`config.mk`:
```
export PLATFORM = ihp-sg13g2
export DESIGN_NAME = block_transfer_sequencer
export DESIGN_NICKNAME = d
export VERILOG_FILES = /design/src/rtl/block_transfer_sequencer_pkg.sv /design/src/rtl/block_transfer_sequencer_lowest_set_bit.sv /design/src/rtl/block_transfer_sequencer.sv
export SDC_FILE = /design/constraint.sdc
export NUM_CORES = 1
export LEC_CHECK = 0
export ABC_CLOCK_PERIOD_IN_PS = 1800
export BUFFER_PORTS_ARGS = -buffer_cell sg13g2_buf_2
export CORE_ASPECT_RATIO = 1.1
export CORE_MARGIN = 20
export CORE_UTILIZATION = 45
export DETAILED_ROUTE_END_ITERATION = 10
export GPL_ROUTABILITY_DRIVEN = 0
export GPL_TIMING_DRIVEN = 0
export HOLD_SLACK_MARGIN = 0.15
export PLACE_DENSITY = 0.8
export SYNTH_ARGS = -nofsm -noshare
export SYNTH_HDL_FRONTEND = slang
export SYNTH_SLANG_ARGS = --single-unit
export TNS_END_PERCENT = 1
```
`constraint.sdc`:
```
create_clock -name clk -period 1.8 [get_ports clk]
set_clock_uncertainty 0.1 [all_clocks]
set_input_delay 0.27 -clock clk [delete_from_list [all_inputs] [get_ports clk]]
set_output_delay 0.27 -clock clk [all_outputs]
set_load 0.01 [all_outputs]
```
`src/rtl/block_transfer_sequencer_pkg.sv`:
```
// Shared definitions for the block-transfer sequencer: field widths,
// state encoding, the block-transfer class opcode and an offset helper.
package block_transfer_sequencer_pkg;

    localparam int unsigned LIST_W = 16;
    localparam int unsigned REG_W  = 4;
    localparam int unsigned OFF_W  = 6;

    // instruction[27:25] value that marks a block-transfer word
    localparam logic [2:0] BT_CLASS = 3'b100;

    typedef enum logic [1:0] {
        ST_IDLE  = 2'd0,
        ST_ISSUE = 2'd1,
        ST_WBASE = 2'd2
    } bts_state_e;

    // Byte offset of a micro-op: four bytes per transferred register
    function automatic logic [OFF_W-1:0] offset_of(input logic [REG_W-1:0] idx);
        return OFF_W'({idx, 2'b00});
    endfunction

endpackage

```
`src/rtl/block_transfer_sequencer_lowest_set_bit.sv`:
```
// lowest_set_bit: priority encoder returning the index of the lowest set
// bit of a 16-bit vector.
//   vec   - input vector
//   idx   - index of the lowest set bit (0 when vec is zero)
//   valid - vec has at least one bit set
module lowest_set_bit
    import block_transfer_sequencer_pkg::*;
(
    input  logic [LIST_W-1:0] vec,
    output logic [REG_W-1:0]  idx,
    output logic              valid
);

    // Scan from the top down so the lowest set bit wins the last assignment
    always_comb begin
        idx   = '0;
        valid = 1'b0;
        for (int i = LIST_W - 1; i >= 0; i--) begin
            if (vec[i]) begin
                idx   = REG_W'(i);
                valid = 1'b1;
            end
        end
    end

endmodule

```
`src/rtl/block_transfer_sequencer.sv`:
```
// block_transfer_sequencer: expands a block-transfer (load/store multiple)
// instruction into one micro-op per listed register, optionally followed by
// a base-writeback micro-op, while freezing fetch/decode.
//
// Configuration macro: BLOCK_TRANSFER_WRITEBACK_EN -- when defined, W=1
// appends a WBASE micro-op; otherwise the W bit is ignored and uop_base_wb
// is tied to 0.
//
// Ports:
//   clk, rst        - clock, asynchronous active-high reset
//   instruction     - word in decode (list=[15:0] Rn=[19:16] L=[20] W=[21])
//   cond_pass       - condition check passed for the word
//   Hazard          - decode stall request
//   flush           - taken-branch flush, aborts any sequence
//   cycle_freeze    - hold fetch and decode registers
//   uop_valid       - micro-op presented this cycle
//   uop_reg         - register transferred
//   uop_load        - 1 load, 0 store
//   uop_base        - base register Rn
//   uop_offset      - byte offset of the micro-op
//   uop_base_wb     - micro-op is the base writeback
//   seq_done        - pulse on the final micro-op
module block_transfer_sequencer
    import block_transfer_sequencer_pkg::*;
#(
    parameter int unsigned ADDRESS_LEN = 32
) (
    input  logic                   clk,
    input  logic                   rst,
    input  logic [ADDRESS_LEN-1:0] instruction,
    input  logic                   cond_pass,
    input  logic                   Hazard,
    input  logic                   flush,
    output logic                   cycle_freeze,
    output logic                   uop_valid,
    output logic [REG_W-1:0]       uop_reg,
    output logic                   uop_load,
    output logic [REG_W-1:0]       uop_base,
    output logic [OFF_W-1:0]       uop_offset,
    output logic                   uop_base_wb,
    output logic                   seq_done
);

    bts_state_e        state;
    logic [LIST_W-1:0] list_q;
    logic [REG_W-1:0]  rn_q;
    logic [REG_W-1:0]  idx_q;
    logic              load_q;

    logic [REG_W-1:0]  lsb_idx;
    logic              lsb_valid;
    logic              class_match;
    logic              start;
    logic              last_bit;
    logic              issue_go;
    logic              wb_go;
    logic              goto_wb;
    logic              final_uop;
    logic              unused_bits;

`ifdef BLOCK_TRANSFER_WRITEBACK_EN
    logic              wb_q;
    assign goto_wb     = wb_q;
    assign unused_bits = ^{instruction[ADDRESS_LEN-1:28], instruction[24:22]};
`else
    assign goto_wb     = 1'b0;
    assign unused_bits = ^{instruction[ADDRESS_LEN-1:28], instruction[24:21]};
`endif

    lowest_set_bit u_lsb (
        .vec   (list_q),
        .idx   (lsb_idx),
        .valid (lsb_valid)
    );

    // Decode-side and sequence-side qualifiers
    assign class_match = (instruction[27:25] == BT_CLASS);
    assign start       = (state == ST_IDLE) && class_match && cond_pass && !Hazard
                         && !flush && (instruction[15:0] != '0);
    // Only one bit remains when clearing the lowest leaves nothing
    assign last_bit    = ((list_q & (list_q - LIST_W'(1))) == '0);
    assign issue_go    = (state == ST_ISSUE) && !Hazard && !flush && lsb_valid;
`ifdef BLOCK_TRANSFER_WRITEBACK_EN
    assign wb_go       = (state == ST_WBASE) && !Hazard && !flush;
`else
    assign wb_go       = 1'b0;
`endif
    assign final_uop   = (issue_go && last_bit && !goto_wb) || wb_go;

    // Sequence state, latched fields and micro-op index
    always_ff @(posedge clk or posedge rst) begin
        if (rst) begin
            state  <= ST_IDLE;
            list_q <= '0;
            rn_q   <= '0;
            idx_q  <= '0;
            load_q <= 1'b0;
`ifdef BLOCK_TRANSFER_WRITEBACK_EN
            wb_q   <= 1'b0;
`endif
        end else begin
            case (state)
                ST_IDLE: begin
                    if (start) begin
                        list_q <= instruction[15:0];
                        rn_q   <= instruction[19:16];
                        load_q <= instruction[20];
`ifdef BLOCK_TRANSFER_WRITEBACK_EN
                        wb_q   <= instruction[21];
`endif
                        idx_q  <= '0;
                        state  <= ST_ISSUE;
                    end
                end
                ST_ISSUE: begin
                    if (flush) begin
                        state <= ST_IDLE;
                    end else if (issue_go) begin
                        list_q <= list_q & ~(LIST_W'(1) << lsb_idx);
                        // Saturate so a full 16-register list stays at offset 60
                        if (idx_q != REG_W'(LIST_W - 1)) begin
                            idx_q <= idx_q + REG_W'(1);
                        end
                        if (last_bit) begin
                            state <= goto_wb ? ST_WBASE : ST_IDLE;
                        end
                    end
                end
                ST_WBASE: begin
                    if (flush || !Hazard) begin
                        state <= ST_IDLE;
                    end
                end
                default: state <= ST_IDLE;
            endcase
        end
    end

    // Micro-op outputs; reset gates them so they drop without waiting for an edge
    always_comb begin
        cycle_freeze = 1'b0;
        uop_valid    = 1'b0;
        uop_reg      = '0;
        uop_load     = 1'b0;
        uop_base     = '0;
        uop_offset   = '0;
        uop_base_wb  = 1'b0;
        seq_done     = 1'b0;
        if (!rst) begin
            if (state == ST_IDLE) begin
                cycle_freeze = start;
            end else begin
                cycle_freeze = !final_uop;
            end
            if (issue_go || wb_go) begin
                uop_valid   = 1'b1;
                uop_reg     = issue_go ? lsb_idx : '0;
                uop_load    = load_q;
                uop_base    = rn_q;
                uop_offset  = offset_of(idx_q);
                uop_base_wb = wb_go;
            end
            seq_done = final_uop;
        end
    end

endmodule
```
==> results_dict.tcl <==
set metrics [dict create \
    number_of_drc_violations_after_detailed_routing_iteration_0 266 \
    fp.dieW_um 122 \
    leading_cell_types_by_count_after_synthesis "28 x sg13g2_o21ai_1, 26 x sg13g2_dfrbpq_1, 23 x sg13g2_inv_1, 23 x sg13g2_nand2_1" \
    cts_num_sinks 26 \
    clock-root-buffer "sg13g2_buf_4" \
    synth_seq_cells 26 \
    mappedNetlistArea_sq_um 3330 \
    yosysMostFrequentCell "sg13g2_o21ai_1" \
    path_delay_family "buffers and inverters" \
    max_slew_margin_vs_limit_pct 89.1 \
    report.final.slew_viol_count 0 \
    synth_warnings 1 \
    rsz0062_at_grt "true" \
    library_cell_with_the_largest_summed_area_after_synthesis "sg13g2_dfrbpq_1" \
    critical_path.endpoint "list_q[14]" \
    hold_viol 0 \
    tapcell.inserted 0 \
    via_to_cell_ratio 6.68 \
    synthDominantCellAreaShare_pct 38.2 \
    number_of_nets_in_the_layout 406 \
    finalPower_uw 1930 \
    grt-ovfl-total 0 \
    synthesis.instances 246 \
    end_kind "flop" \
    finalWorstPathRequiredPeriod_ns 2.19 \
    clkTransAtPathRegs_ns 0.05 \
    globalRoutemetal3Util_pct 12.7 \
    drt-wirelength-per-cell_um 28.5 \
    ioPinCount 56 \
    path_max_fanout 8 \
    worst-path-stages 19 \
    cp-start-kind "flop" \
    routed-via-count 2465 \
    pre_cts_ws_ns -0.451 \
    failing_checks "negative setup slack" \
    placement_rows 23 \
    maxCapViolCount 0 \
    setup_slack_ns -0.392 \
    place_hpwl_um 6690 \
    floorplan.core_area_sq_um 7090 \
    timing_worst_slew_pin_value_ns 0.274 \
    status "complete, but fails checks" \
    post_synth_main_area_contributors "sg13g2_dfrbpq_1 38%, sg13g2_o21ai_1 7.6%, sg13g2_a21oi_1 5.2%" \
    power_per_cell_area_nw_per_um2 421 \
    groute.usage.overall_pct 8.59 \
    firstDrtPassIters 4 \
    cts-root-to-sink-buffers 2 \
    min_period_over_period_pct 122 \
    cts_buffers 5 \
    tritoncts "built" \
    die_area_sq_um 15900 \
    groute.layer.metal4.usage_pct 2.03 \
    number_of_global_route_vias_before_repair 2375 \
    gr-max-usage-layer "Metal2" \
    grt_antenna_before_repair 0 \
    clock_latency_ns 0.20 \
    detail_route.drc_violations 0 \
    ys_types 28 \
    worst_r2r_path_depth 19 \
    seq_area_frac_synth_pct 38.2 \
    cp_slowest_cell "sg13g2_dfrbpq_2" \
    final_layout_size_suffix_gt1_share_pct 27.4 \
    wirelength_um 10500 \
    min_path_type "in -> reg" \
    r2r_setup_slack_ns -0.39 \
    final_antenna_net_count 0 \
    timing.critical_path.cells "nor4_2 > buf_2 > buf_8 > nand3_1 > buf_1 > a221oi_1 > buf_1 > buf_1 > buf_1 > buf_1 > buf_1 > buf_1 > buf_1 > buf_1 > buf_1 > buf_1 > buf_1 > o21ai_1 > a21o_1" \
    critical_path_class "reg -> reg" \
    clock_tree.htree_level_count 2 \
    power_leakage_uw 0.195 \
    critPathMostFrequentCell "sg13g2_buf_1" \
    layout-area-overhead-vs-synth_pct 37.2 \
    starting_density_pct 47.0 \
    setup_viol_count_final 26 \
    max_stage_delay_ns 0.20 \
    r2r-start "list_q[0]" \
    clock.fmax_mhz 456 \
    floorplan.die.height_um 130 \
    worst_ir_drop_vdd_uv 5850 \
    grt_max_degree 9 \
    insertedDiodeCount 0 \
    critical_path.reg2reg.endpoint "list_q[14]" \
    post_synth.cell_area_avg_sq_um 13.6 \
    crit_path_start "list_q[0]" \
    io_buffers 44 \
    critPathRequiredTime_ns 1.78 \
    first_pass_grt_wire_length_um 15300 \
    drv_fanout 0 \
    crit_arrival_ns 2.17 \
    ys.flop_type "sg13g2_dfrbpq_1" \
    globalRoutemetal2Util_pct 20.5 \
    worst_path_buffer_plus_inverter_count 14 \
]
logic make-up (layout without fill, tap and decap cells):
kind of cell	Yosys count	in the layout	synth area share, %
compound gates	66	66	20.0
xor+xnor	2	2	0.871
buf+inv	34	155	6.47
flops	26	26	38.2
mux	5	5	2.72
other cells	1	3	0.218
simple gates	112	112	31.5
layout make-up:
class,count,area (sq um)
multi-input combinational,185,1910
clock inverter,2,10.9
fill,322,2520
sequential,26,1300
tie,3,21.8
timing repair buffer,115,1050
inverter,23,127
clock buffer,5,72.6
buffer,10,79.8
tightest hold or removal path: stages:
cell            delay [ns]
sg13g2_buf_2          0.06
sg13g2_inv_1          0.03
sg13g2_o21ai_1        0.05
cells in the final DEF, fill, tap and decap left out:
cell type	instances
sg13g2_buf_2	59
sg13g2_buf_1	57
sg13g2_o21ai_1	28
sg13g2_inv_1	24
sg13g2_nand2_1	19
sg13g2_and2_1	18
sg13g2_a21oi_1	16
sg13g2_dfrbpq_2	15
sg13g2_nor2_1	13
sg13g2_dfrbpq_1	11
sg13g2_or2_1	7
sg13g2_a21o_1	7
sg13g2_nor4_1	6
sg13g2_nand4_1	6
sg13g2_nor3_1	6
sg13g2_nor2b_1	6
sg13g2_a221oi_1	6
sg13g2_nand3_1	6
sg13g2_a22oi_1	6
sg13g2_mux2_1	5
sg13g2_nor4_2	5
sg13g2_buf_4	5
sg13g2_buf_8	5
sg13g2_nand2b_1	4
sg13g2_nand2_2	4
sg13g2_dlygate4sd3_1	4
sg13g2_or4_1	3
sg13g2_a21oi_2	3
sg13g2_and3_1	3
sg13g2_tielo	3
sg13g2_and4_1	2
sg13g2_nor3_2	2
sg13g2_inv_2	1
sg13g2_nor2_2	1
sg13g2_and2_2	1
sg13g2_xnor2_1	1
sg13g2_xor2_1	1
through the flow:
step | TNS (ns) | cell area (sq um) | hold slack (ns) | utilization (%) | instances
2_1_floorplan | 0 | 3350 | 0.170 | - | 248
3_3_place_gp | -3.19 | 3750 | 0.191 | 52.8 | 292
3_5_place_dp | -7.27 | 3840 | 0.191 | 54.2 | 305
4_1_cts | -1.64 | 4400 | 0.153 | 62.1 | 358
5_1_grt | -6.35 | 4580 | 0.148 | 64.5 | 369
6_report | -4.68 | 4580 | 0.157 | 64.5 | 369
sequential cells by signal (all words and copies together) (netlist names):
name	cells
idx_q	4
list_q	16
load_q	1
rn_q	4
state	1
layer usage:
| layer | vias to the layer above | wire [um] |
|---|---|---|
| Metal5 | - | 22 |
| Metal4 | 6 | 1800 |
| Metal1 | 1129 | - |
| Metal3 | 240 | 4130 |
| Metal2 | 1090 | 4580 |
how the worst min path moves through the flow:
stage	slack, ns	depth (start not counted)	start	to
3_5_place_dp	0.19	2	idx_q[3]	idx_q[3]
2_1_floorplan	0.17	2	idx_q[3]	idx_q[3]
4_1_cts	0.15	3	instruction[10]	list_q[10]
5_1_grt	0.15	3	instruction[12]	list_q[12]
6_report	0.16	3	instruction[8]	list_q[8]
3_3_place_gp	0.19	2	idx_q[3]	idx_q[3]
where the power goes:
| group | total [uW] | switching [uW] | internal [uW] |
|---|---|---|---|
| clock network | 231 | 125 | 106 |
| registers | 1070 | 110 | 963 |
| logic | 621 | 358 | 263 |
repair_timing:
action	in CTS	in global routing
pin swaps	16	19
setup buffers	43	12
endpoints found under the hold margin	4	0
setup endpoints to repair	37	33
resized for setup	33	21
hold buffers	4	0
Power figures use the tool's default switching activity.
